<file path="src/rtl/env_pkg.sv">
`default_nettype none
// ============================================================================
// Module      : env_pkg
// Description : Shared definitions for the ADSR envelope controller:
//               envelope state encodings and level width/limit constants.
// Ports       : none (package)
// Revision    : 1.0 - initial release
// ============================================================================
package env_pkg;

    // Envelope states; encodings are visible on the env_state port.
    typedef enum logic [2:0] {
        ST_IDLE    = 3'd0,
        ST_ATTACK  = 3'd1,
        ST_DECAY   = 3'd2,
        ST_SUSTAIN = 3'd3,
        ST_RELEASE = 3'd4
    } env_state_e;

    localparam int LEVEL_W   = 9;    // level spans 0..256 inclusive
    localparam int LEVEL_MAX = 256;  // unity gain

endpackage : env_pkg
`default_nettype wire

</file>
<file path="src/rtl/env_tick.sv">
`default_nettype none
// ============================================================================
// Module      : env_tick
// Description : Free-running divider producing a one-cycle envelope update
//               strobe every TICK_DIV clock cycles. Only reset restarts it.
// Ports       : clk   - system clock
//               rst_n - synchronous active-low reset
//               tick  - high for one cycle when the count reaches TICK_DIV-1
// Revision    : 1.0 - initial release
// ============================================================================
module env_tick #(
    parameter int TICK_DIV = 12000
) (
    input  logic clk,
    input  logic rst_n,
    output logic tick
);

    localparam int                CNT_W  = (TICK_DIV > 2) ? $clog2(TICK_DIV) : 1;
    localparam logic [CNT_W-1:0]  c_LAST = CNT_W'(TICK_DIV - 1);

    logic [CNT_W-1:0] count_q;
    logic [CNT_W-1:0] count_d;

    always_comb begin
        count_d = count_q + CNT_W'(1);
        if (count_q == c_LAST) begin
            count_d = '0;
        end
    end

    always_ff @(posedge clk) begin
        if (!rst_n) begin
            count_q <= '0;
        end else begin
            count_q <= count_d;
        end
    end

    assign tick = (count_q == c_LAST);

endmodule : env_tick
`default_nettype wire

</file>
<file path="src/rtl/envelope_ctrl.sv">
`default_nettype none
// ============================================================================
// Module      : envelope_ctrl
// Description : ADSR envelope sequencer driven by a key gate, plus the gain
//               stage that scales the sample stream by the envelope level.
// Ports       : clk        - system clock
//               rst_n      - synchronous active-low reset
//               key_on     - key gate, synchronous and debounced, high=pressed
//               sample_in  - 10-bit unsigned sample
//               dac_data   - registered gained sample (sample*level)>>8
//               level      - current envelope level, 0..256
//               env_state  - current state encoding
//               env_active - high whenever the envelope is not IDLE
// Revision    : 1.0 - initial release
// ============================================================================
module envelope_ctrl
    import env_pkg::*;
#(
    parameter int TICK_DIV      = 12000,
    parameter int ATTACK_STEP   = 4,
    parameter int DECAY_STEP    = 1,
    parameter int SUSTAIN_LEVEL = 160,
    parameter int RELEASE_STEP  = 2
) (
    input  logic               clk,
    input  logic               rst_n,
    input  logic               key_on,
    input  logic [9:0]         sample_in,
    output logic [9:0]         dac_data,
    output logic [LEVEL_W-1:0] level,
    output logic [2:0]         env_state,
    output logic               env_active
);

    // Level arithmetic is carried one bit wider so level+step cannot wrap.
    localparam logic [9:0] c_ATTACK_STEP  = 10'(ATTACK_STEP);
    localparam logic [9:0] c_DECAY_STEP   = 10'(DECAY_STEP);
    localparam logic [9:0] c_RELEASE_STEP = 10'(RELEASE_STEP);
    localparam logic [9:0] c_SUSTAIN      = 10'(SUSTAIN_LEVEL);
    localparam logic [9:0] c_LEVEL_MAX    = 10'(LEVEL_MAX);

    env_state_e         state_q, state_d;
    logic [LEVEL_W-1:0] level_q, level_d;
    logic               key_d_q;
    logic [9:0]         dac_q, dac_d;

    logic       tick;
    logic       key_rise;
    logic [9:0] level_ext;
    logic [9:0] level_next;
    logic [18:0] product;

    env_tick #(
        .TICK_DIV (TICK_DIV)
    ) u_env_tick (
        .clk   (clk),
        .rst_n (rst_n),
        .tick  (tick)
    );

    assign key_rise  = key_on & ~key_d_q;
    assign level_ext = {1'b0, level_q};

    // Next-state: a fresh key press always restarts ATTACK from the current
    // level, key release beats any level-driven transition.
    always_comb begin
        state_d = state_q;
        if (key_rise) begin
            state_d = ST_ATTACK;
        end else if (!key_on && (state_q == ST_ATTACK || state_q == ST_DECAY ||
                                 state_q == ST_SUSTAIN)) begin
            state_d = ST_RELEASE;
        end else begin
            case (state_q)
                ST_ATTACK:  if (level_ext == c_LEVEL_MAX) state_d = ST_DECAY;
                ST_DECAY:   if (level_ext == c_SUSTAIN)   state_d = ST_SUSTAIN;
                ST_RELEASE: if (level_q == '0)            state_d = ST_IDLE;
                default:    state_d = state_q;
            endcase
        end
    end

    // Level step uses the registered state, so a tick coinciding with a key
    // event still applies the old state's rule. Subtractions compare first
    // so they never underflow.
    always_comb begin
        level_next = level_ext;
        case (state_q)
            ST_ATTACK: begin
                level_next = level_ext + c_ATTACK_STEP;
                if (level_next >= c_LEVEL_MAX) level_next = c_LEVEL_MAX;
            end
            ST_DECAY: begin
                if (level_ext >= c_SUSTAIN + c_DECAY_STEP) level_next = level_ext - c_DECAY_STEP;
                else                                       level_next = c_SUSTAIN;
            end
            ST_RELEASE: begin
                if (level_ext >= c_RELEASE_STEP) level_next = level_ext - c_RELEASE_STEP;
                else                             level_next = '0;
            end
            default: level_next = level_ext;
        endcase
        level_d = tick ? LEVEL_W'(level_next) : level_q;
    end

    // 1023*256 < 2^18, so bits [17:8] hold the whole scaled result.
    always_comb begin
        product = 19'(sample_in) * 19'(level_q);
        dac_d   = 10'(product >> 8);
    end

    always_ff @(posedge clk) begin
        if (!rst_n) begin
            state_q <= ST_IDLE;
            level_q <= '0;
            key_d_q <= 1'b0;
            dac_q   <= '0;
        end else begin
            state_q <= state_d;
            level_q <= level_d;
            key_d_q <= key_on;
            dac_q   <= dac_d;
        end
    end

    assign dac_data   = dac_q;
    assign level      = level_q;
    assign env_state  = state_q;
    assign env_active = (state_q != ST_IDLE);

endmodule : envelope_ctrl
`default_nettype wire
</file>
<file path="config.mk">
export PLATFORM = ihp-sg13g2
export DESIGN_NAME = envelope_ctrl
export DESIGN_NICKNAME = d
export VERILOG_FILES = /design/src/rtl/env_pkg.sv /design/src/rtl/env_tick.sv /design/src/rtl/envelope_ctrl.sv
export SDC_FILE = /design/constraint.sdc
export NUM_CORES = 1
export LEC_CHECK = 0
export BUFFER_PORTS_ARGS = -buffer_cell sg13g2_buf_2
export CORE_ASPECT_RATIO = 1.25
export CORE_MARGIN = 25
export CORE_UTILIZATION = 40
export CTS_CLUSTER_SIZE = 7
export DETAILED_ROUTE_END_ITERATION = 10
export SETUP_SLACK_MARGIN = 0.3
export SLEW_MARGIN = 10
export SYNTH_ARGS = -nofsm -noshare
export SYNTH_HDL_FRONTEND = slang
export SYNTH_SLANG_ARGS = --single-unit
export TNS_END_PERCENT = 50
</file>
<file path="constraint.sdc">
create_clock -name clk -period 2.64 [get_ports clk]
set_clock_uncertainty 0.05 [all_clocks]
set_input_delay 0.264 -clock clk [delete_from_list [all_inputs] [get_ports clk]]
set_output_delay 0.264 -clock clk [all_outputs]
set_load 0.05 [all_outputs]
</file>
After elaboration in Yosys (flattened, before gate mapping) --
Index checks and enable logic that the tools add are counted.
Word-level totals: flip-flop bits (word level) 37, bits of input ports 13, output and inout bits 23, logic and storage cells 60
Cells by class: $add $sub $neg 4, multiply operators 1, $lt $le $gt $ge 3, equal/unequal tests 16, muxes and demuxes 10, bitwise logic cells 3, reductions and logical operators 16
Operator list (count):
- two-way mux 9 bit | 3
- case mux 9 bit (3 select lines) | 1
- multiplier 10 x 9 -> 18 bit | 1
- adder 14 x 1 -> 14 bit, second input constant | 1
- equality test 14 bit, second input constant | 1
- two-way mux 3 bit | 4
- AND reduction 4 bit | 3
- adder 9 x 3 -> 10 bit, second input constant | 1
- >= comparator 10 x 9 -> 1 bit, second input constant | 1
- equality test 9 x 8 -> 1 bit, second input constant | 1
- equality test 9 bit, second input constant | 1
- >= comparator 9 x 2 -> 1 bit, second input constant | 1
- >= comparator 9 x 8 -> 1 bit, second input constant | 1
- logical NOT 9 bit | 1
- case mux 3 bit (3 select lines) | 1
- subtractor 9 x 1 -> 9 bit, second input constant | 1
- subtractor 9 x 2 -> 9 bit, second input constant | 1
- inequality test 4 x 2 -> 1 bit, second input constant | 2
- equality test 3 x 2 -> 1 bit, second input constant | 2
- inequality test 3 x 1 -> 1 bit, second input constant | 2
- nonzero test 3 bit | 2
- nonzero test 5 bit | 1
- inequality test 2 x 1 -> 1 bit, second input constant | 2
- inequality test 4 bit, second input constant | 1
- other kinds (14) | 17

Longest topological paths before layout --
Gate-level depths: netlist of the first run.
depth in word-level cells 6, depth in mapped cells 20, mapped depth without buffers 15

Hierarchy --
From an unflattened synthesis of the first run, not the netlist that was laid out.
Second synthesis, totals: cells, all modules 929, area total of the unflattened synthesis 10747.1 um^2
Modules (own cells, without submodules):
- envelope_ctrl | instances 1, cells an instance 855, area each 9471.6 um^2, seq. area each 1126.7 um^2
- env_tick | instances 1, cells an instance 74, area each 1275.5 um^2, seq. area each 685.8 um^2

Worst setup path after synthesis of the first run --
OpenSTA, ideal clock, no wires.
kind register to register, start register level_q[4] (netlist: level[4]), end register dac_q[8] (netlist: dac_data[8]), library setup time 118 ps, data arrival time 2656 ps, data required time 2472 ps, path slack -185 ps, cell stages (with the launch flop) 18, buffers on the path 2, period minus slack after synthesis 2825 ps, cells stage by stage dfrbpq_1 > buf_8 > nand2_2 > xor2_1 > xor2_1 > xnor2_1 > xnor2_1 > mux2_1 > a21o_2 > a221oi_1 > nor3_2 > a21o_1 > and4_1 > or3_1 > buf_8 > a221oi_1 > or3_1 > and3_1
Between the ends: cells in the longest elaborated chain, start to end 1
RTL lines:
- from (decl) | RTL line envelope_ctrl.sv:43 | logic [LEVEL_W-1:0] level_q, level_d;
- from (signal assigned) | RTL line envelope_ctrl.sv:120 | level_q <= level_d;
- multiplier 10 x 9 -> 18 bit | RTL line envelope_ctrl.sv:108 | product = 19'(sample_in) * 19'(level_q);
- to (signal assigned) | RTL line envelope_ctrl.sv:117 | dac_q <= '0;
- to (signal assigned) | RTL line envelope_ctrl.sv:122 | dac_q <= dac_d;
- to (decl) | RTL line envelope_ctrl.sv:45 | logic [9:0] dac_q, dac_d;
No other way between the ends. A chain may end at the register's enable or synchronous reset.

Worst setup path after layout of the first run --
Ends and elaborated chain as after synthesis.

==> reports/qor.yml, run 1 <==
pwr:
  leakagePower_nw: 824
  ir_drop_uv: 1720
  p_per_area_mw_per_mm2: 103
finish:
  drive_gt1_share_pct: 9.90
  final_nets: 1190
  post-route-util_pct: 50.6
  multiInputGateArea_mm2: 0.00780
  register_area_mm2: 0.00183
  finalNonFillerCells: 1182
  n_fill_cell: 1671
  num_antenna_cells: 0
  area_growth_pct: 24.6
route:
  wl_per_cell_um: 18.6
  dr_wl_metal3_um: 8120
  final_antenna_net_count: 0
  routed_wl_um: 22000
  vias_per_cell: 5.54
  wl_metal4_um: 867
  vias: 6553
  drc_errors: 0
  dr.pass1.iters: 4
  drt_iter0_markers: 378
  wl_metal2_um: 13000
floorplan:
  die_area_mm2: 0.0446
  ios: 36
  rows: 47
  die_w_um: 194
  core_mm2: 0.0255
  tap-cell-count: 0
  start_util_pct: 40.6
  die_h_um: 230
global_routing:
  grt_antenna_before_repair: 0
  grt_pass1_vias: 6183
  grtUsageTotal_pct: 6.62
  grt_max_degree: 9
  grt_overflow_total: 0
  grt_pass1_wl_um: 35700
cts:
  cts.path.max_buffers: 2
  cts_buffers: 9
  clkLatencyLatePin_ns: 0.18
  clkTransAtPathRegs_ns: 0.03
  cts_tree: "built"
  numClockSinks: 37
  ctsHoldBuffers: 0
  htree_levels: 3
  cts-root-buf: "buf_8"
run:
  maxCapViolCount: 0
worst_setup_path:
  path_max_fanout: 7
  cp-start-kind: "register"
  reg2reg_from: "level[4]$_SDFFE_PN0P_"
  worstPathArrival_ns: 2.67
  required_ns: 2.65
  endpoint_kind: "register"
  path_class: "register to register"
  crit_path_start: "level[4]$_SDFFE_PN0P_"
sta:
  hold_violations: 0
  rsz0062_at_grt: "true"
  slew_violations: 0
  maxSlewHeadroom_pct: 88.2
  setup_ws_ns: -0.0223
  fmax_ghz: 0.376
  fanout_violations: 0
  tightest_slew_ns: 0.297
  setup_viol: 1
  fin_crit_sh_pct: 101
  finalCriticalPeriod_ns: 2.66
yosys:
  synth_warnings: 1
  syn_avg_cell_area_um2: 11.6
  netlist_area_mm2: 0.0104
  yosysSeqAreaShare_pct: 17.5
  synth_seq_cells: 37
  syn_inst: 891
  synth_cell_type_count: 33
min_path:
  hp-start: "key_on"
  hp-class: "primary input to register"
place:
  dp_hpwl_um: 17800
  dp.cells: 1124
  gp_congestion: 0.466
  io_buffers: 35
outcome:
  violations: "negative setup slack"
  status: "complete, but fails checks"
-- layout make-up --
type / count / share of cell area, %
clock buffers: 13 / 1.87
clock inverters: 3 / 0.127
inverters: 26 / 1.10
multi-input cells: 755 / 60.4
flip-flops and latches: 37 / 14.2
tie cells: 37 / 2.08
repair buffers: 311 / 20.2
-- final timing paths --
kind / to / slack [ns] / depth (start not counted)
setup / recovery: dac_data[8]$_SDFF_PN0_ / -0.02 / 18
hold / removal: key_d_q$_SDFF_PN0_ / 0.21 / 2
setup reg to reg: dac_data[8]$_SDFF_PN0_ / -0.02 / 18
hold reg to reg: u_env_tick.count_q[0]$_SDFF_PP0_ / 0.25 / 1
-- Yosys cell counts --
master | instances | area (um^2)
nor3_2 | 2 | 32.7
nor4_1 | 12 | 131
buf_2 | 20 | 181
nor3_1 | 21 | 191
o21ai_1 | 76 | 689
a21o_1 | 16 | 203
a21oi_1 | 59 | 535
a221oi_1 | 18 | 261
buf_16 | 1 | 45.4
buf_1 | 41 | 298
xnor2_1 | 113 | 1640
or3_1 | 10 | 127
dfrbpq_1 | 37 | 1810
a22oi_1 | 28 | 304
nand2b_1 | 29 | 263
inv_1 | 26 | 142
and3_1 | 4 | 50.8
xor2_1 | 33 | 479
nand2_1 | 137 | 994
nor2b_1 | 6 | 54.4
nand3b_1 | 3 | 38.1
nand3_1 | 24 | 218
nor2_1 | 73 | 530
nand4_1 | 27 | 294
and2_1 | 28 | 254
buf_8 | 4 | 94.3
tiehi | 1 | 7.26
mux2_1 | 6 | 109
buf_4 | 6 | 87.1
a21o_2 | 1 | 14.5
or2_1 | 23 | 209
nand2_2 | 4 | 43.5
and4_1 | 2 | 29.0
-- critical path, cell delays in order (launching register included) --
cell      delay (ns)
dfrbpq_2        0.23
nand2_2         0.07
xor2_1          0.15
xor2_1          0.16
buf_2           0.13
buf_2           0.08
buf_2           0.07
a21oi_2         0.05
o21ai_1         0.13
a21oi_1         0.09
a221oi_1        0.24
or2_1           0.16
o21ai_1         0.06
a21o_1          0.14
and4_1          0.09
or3_1           0.20
a221oi_1        0.20
or3_1           0.12
and3_1          0.11
-- cell families after synthesis --
logic type                synth area share (%)
buffers and inverters                     8.18
muxes                                     1.05
and+or+nand+nor                           33.4
other                                   0.0700
DFF                                       17.5
xor gates and xnor gates                  20.5
AOI/OAI and AO/OA                         19.4
-- per-layer routing --
layer	track usage (%)	vias to the layer above	share of wire, %
Metal5	0	-	0
Metal4	0	0	3.9
Metal3	9.08	169	37
Metal2	18.4	2800	59
Metal1	-	3584	-
-- power by group --
group	switching, mW	internal, mW	total (mW)
Sequential	0.00371	0.767	0.771
Combinational	0.0664	0.0396	0.106
Clock	0.176	0.271	0.447
-- sequential cells by signal, indices dropped and copies added (netlist names) --
register            cells
key_d_q                 1
u_env_tick.count_q     14
level                   9
dac_data               10
env_state               3
-- timing repair --
item | CTS | global route
setup endpoints to repair | 5 | 13
gates resized for setup | 11 | 20
setup buffers | 28 | 14
gates cloned | 0 | 0
pin swaps | 35 | 40
-- cells in the final DEF, fill, tap and decap left out, types with 4 or more instances in the layout --
| master | n |
|---|---|
| buf_1 | 239 |
| nand2_1 | 133 |
| xnor2_1 | 113 |
| o21ai_1 | 76 |
| nor2_1 | 73 |
| buf_2 | 58 |
| a21oi_1 | 55 |
| tiehi | 37 |
| xor2_1 | 33 |
| nand2b_1 | 29 |
| inv_1 | 29 |
| dfrbpq_1 | 29 |
| a22oi_1 | 28 |
| and2_1 | 27 |
| nand4_1 | 27 |
| nand3_1 | 24 |
| or2_1 | 23 |
| buf_8 | 22 |
| a221oi_1 | 18 |
| nor3_1 | 16 |
| a21o_1 | 16 |
| or3_1 | 10 |
| nor4_1 | 9 |
| nand2_2 | 8 |
| dfrbpq_2 | 8 |
| nor3_2 | 7 |
| nor2b_1 | 6 |
| mux2_1 | 6 |
| buf_4 | 5 |
| a21oi_2 | 4 |
| and3_1 | 4 |
-- through the flow --
| stage | setup TNS [ns] | cell area, um^2 | total power [mW] | hold slack, ns | setup WS (ns) |
|---|---|---|---|---|---|
| 2_1_floorplan | -0.0751 | 10600 | 0.845 | 0.220 | -0.0708 |
| 3_3_place_gp | -0.489 | 12200 | 0.881 | 0.240 | -0.134 |
| 3_5_place_dp | -0.692 | 12200 | 0.881 | 0.243 | -0.194 |
| 4_1_cts | 0 | 12700 | 1.34 | 0.188 | 0.0781 |
| 5_1_grt | -0.999 | 12900 | 1.38 | 0.181 | -0.222 |
| 6_report | -0.0223 | 12900 | 1.32 | 0.207 | -0.0223 |
(Power assumes the default switching activity.)
==> run 2, diff against run 1 <==
--- a/config.mk
+++ b/config.mk
@@ -11,7 +11,9 @@
 export CORE_UTILIZATION = 40
 export CTS_CLUSTER_SIZE = 7
 export DETAILED_ROUTE_END_ITERATION = 10
+export GPL_TIMING_DRIVEN = 0
 export SETUP_SLACK_MARGIN = 0.3
+export SKIP_CTS_REPAIR_TIMING = 1
 export SLEW_MARGIN = 10
 export SYNTH_ARGS = -nofsm -noshare
 export SYNTH_HDL_FRONTEND = slang
==> reports/qor.yml, run 2 (synthesis results as in run 1) <==
sta:
  finalCriticalPeriod_ns: 2.85  # +0.188 ns
  tightest_slew_ns: 0.277  # -0.0196 ns
  setup_viol: 5  # +4
  fin_crit_sh_pct: 108  # +7.1 points
  fanout_violations: 0  # unchanged
  maxSlewHeadroom_pct: 88.9  # +0.78 points
  slew_violations: 0  # unchanged
  whs_ns: 0.209  # +0.00275 ns
  setup_ws_ns: -0.211  # -0.188 ns
  rsz0062_at_grt: "true"
  setup_tns_ns: -0.776  # -0.754 ns
  fmax_ghz: 0.351  # -6.6%
  hold_violations: 0  # unchanged
worst_setup_path:
  crit_slowest_cell: "a21o_1"
  path_max_fanout: 8  # +1
  path_class: "primary input to register"
  endpoint_kind: "register"
  required_ns: 2.64  # about the same
  cp_slowest_stage_delay_ns: 0.19  # -0.05 ns
  worstPathArrival_ns: 2.85  # +0.18 ns
  crit_chain: "buf_2 > buf_4 > buf_4 > buf_2 > buf_4 > nand4_1 > a21oi_1 > xnor2_1 > xnor2_1 > xnor2_1 > xor2_1 > buf_1 > nor2_1 > nor3_2 > a21o_1 > and4_1 > or3_1 > buf_8 > mux2_1 > and3_1 > nor3_2"
  cp-start-kind: "primary input"
finish:
  final_nets: 1119  # -6.0%
  finalNonFillerCells: 1111  # -6.0%
  drive_gt1_share_pct: 13.8  # +3.9 points
  post-route-util_pct: 50.6  # about the same
  layout_common_cells: "buf_1, nand2_1, xnor2_1"
  largest_reg_flops: 14  # unchanged
  n_fill_cell: 1583  # -5.3%
  top_register: "u_env_tick.count_q"
  stdcell_area_mm2: 0.0129  # about the same
  num_antenna_cells: 0  # unchanged
  area_growth_pct: 24.6  # about the same
  final_common_cell: "buf_1"
min_path:
  hp-class: "primary input to register"
cts:
  numClockSinks: 37  # unchanged
  cts_tree: "built"
  clkTransAtPathRegs_ns: 0.03  # about the same
  cts.path.max_buffers: 2  # unchanged
  cts-root-buf: "buf_8"
  htree_levels: 3  # unchanged
  cts_buffers: 9  # unchanged
  clkLatencyLatePin_ns: 0.18  # about the same
place:
  dp.cells: 1001  # -11%
  io_buffers: 27  # -23%
  dp_hpwl_um: 18700  # +5.4%
  place_ws_ns: -0.840  # -0.646 ns
  gp_congestion: 0.460  # -1.2%
  post_dp_cell_area_mm2: 0.0112  # -7.8%
floorplan:
  rows: 47  # unchanged
  die_area_mm2: 0.0446  # unchanged
  start_util_pct: 40.6  # unchanged
  ios: 36  # unchanged
  core_mm2: 0.0255  # unchanged
  tap-cell-count: 0  # unchanged
  die_w_um: 194  # unchanged
  die_h_um: 230  # unchanged
pwr:
  finalPower_mw: 1.34  # +0.96%
  leakagePower_nw: 853  # +3.6%
  ir_drop_uv: 4560  # +170%
  p_per_area_mw_per_mm2: 104  # +0.91%
global_routing:
  grtUsageTotal_pct: 6.85  # +0.23 points
  grt_overflow_total: 0  # unchanged
  grt_pass1_wl_um: 35800  # +0.47%
  grt_pass1_vias: 5792  # -6.3%
  grt_antenna_before_repair: 0  # unchanged
  grt_max_degree: 9  # unchanged
outcome:
  violations: "negative setup slack"
  status: "complete, but fails checks"
route:
  final_antenna_net_count: 0  # unchanged
  routed_wl_um: 24800  # +13%
  vias: 6702  # +2.3%
  drc_errors: 0  # unchanged
  drt_iter0_markers: 416  # +10%
  dr.pass1.iters: 4  # unchanged
  vias_per_cell: 6.03  # +8.8%
  wl_per_cell_um: 22.3  # +20%
run:
  maxCapViolCount: 0  # unchanged
[run 2: cell count changes in the layout (fill, tap and decap cells not counted)]
cell and delta:
nand2b_1 -1, a21oi_2 +1, nand2_2 +1, buf_1 -104
buf_8 +12, buf_4 +10, buf_2 +5, a21oi_1 -1
buf_16 +6, nand2b_2 +1, nand2_1 -1
[run 2: worst paths after layout]
check,end,start,slack [ns],cells past startpoint
max,dac_data[6]$_SDFF_PN0_,sample_in[1],-0.21,21
min,key_d_q$_SDFF_PN0_,key_on,0.21,2
max reg2reg,dac_data[8]$_SDFF_PN0_,level[5]$_SDFFE_PN0P_,-0.20,22
min reg2reg,u_env_tick.count_q[0]$_SDFF_PP0_,u_env_tick.count_q[0]$_SDFF_PP0_,0.24,1
[run 2: critical path, delay by kind of cell]
family / cells / cell delay, ns
AND/OR/NAND/NOR: 7 / 0.77
AO/OA/AOI/OAI: 2 / 0.32
multiplexers: 1 / 0.18
buffers and inverters: 7 / 0.69
XOR/XNOR: 4 / 0.60
[run 2: area by class of cell]
type / count / area [um^2] / share of cell area (%)
Timing Repair Buffer: 168 / 1680 / 13.0
Tie cell: 37 / 269 / 2.08
Multi-Input combinational cell: 755 / 7820 / 60.5
Inverter: 26 / 142 / 1.10
Buffer: 72 / 918 / 7.11
Clock buffer: 13 / 241 / 1.87
Sequential cell: 37 / 1830 / 14.1
Clock inverter: 3 / 16.3 / 0.126
[run 2: power breakdown]
group / switching, mW / internal, mW
Combinational: 0.0709 / 0.0392
Sequential: 0.00339 / 0.767
Clock: 0.185 / 0.271
[run 2: per-layer routing]
layer | GRT usage, % | wire length [um] | share of wire [%]
Metal2 | 18.8 | 13500 | 54
Metal5 | 0 | 0 | 0
Metal4 | 0.262 | 2130 | 8.6
Metal3 | 9.44 | 9160 | 37
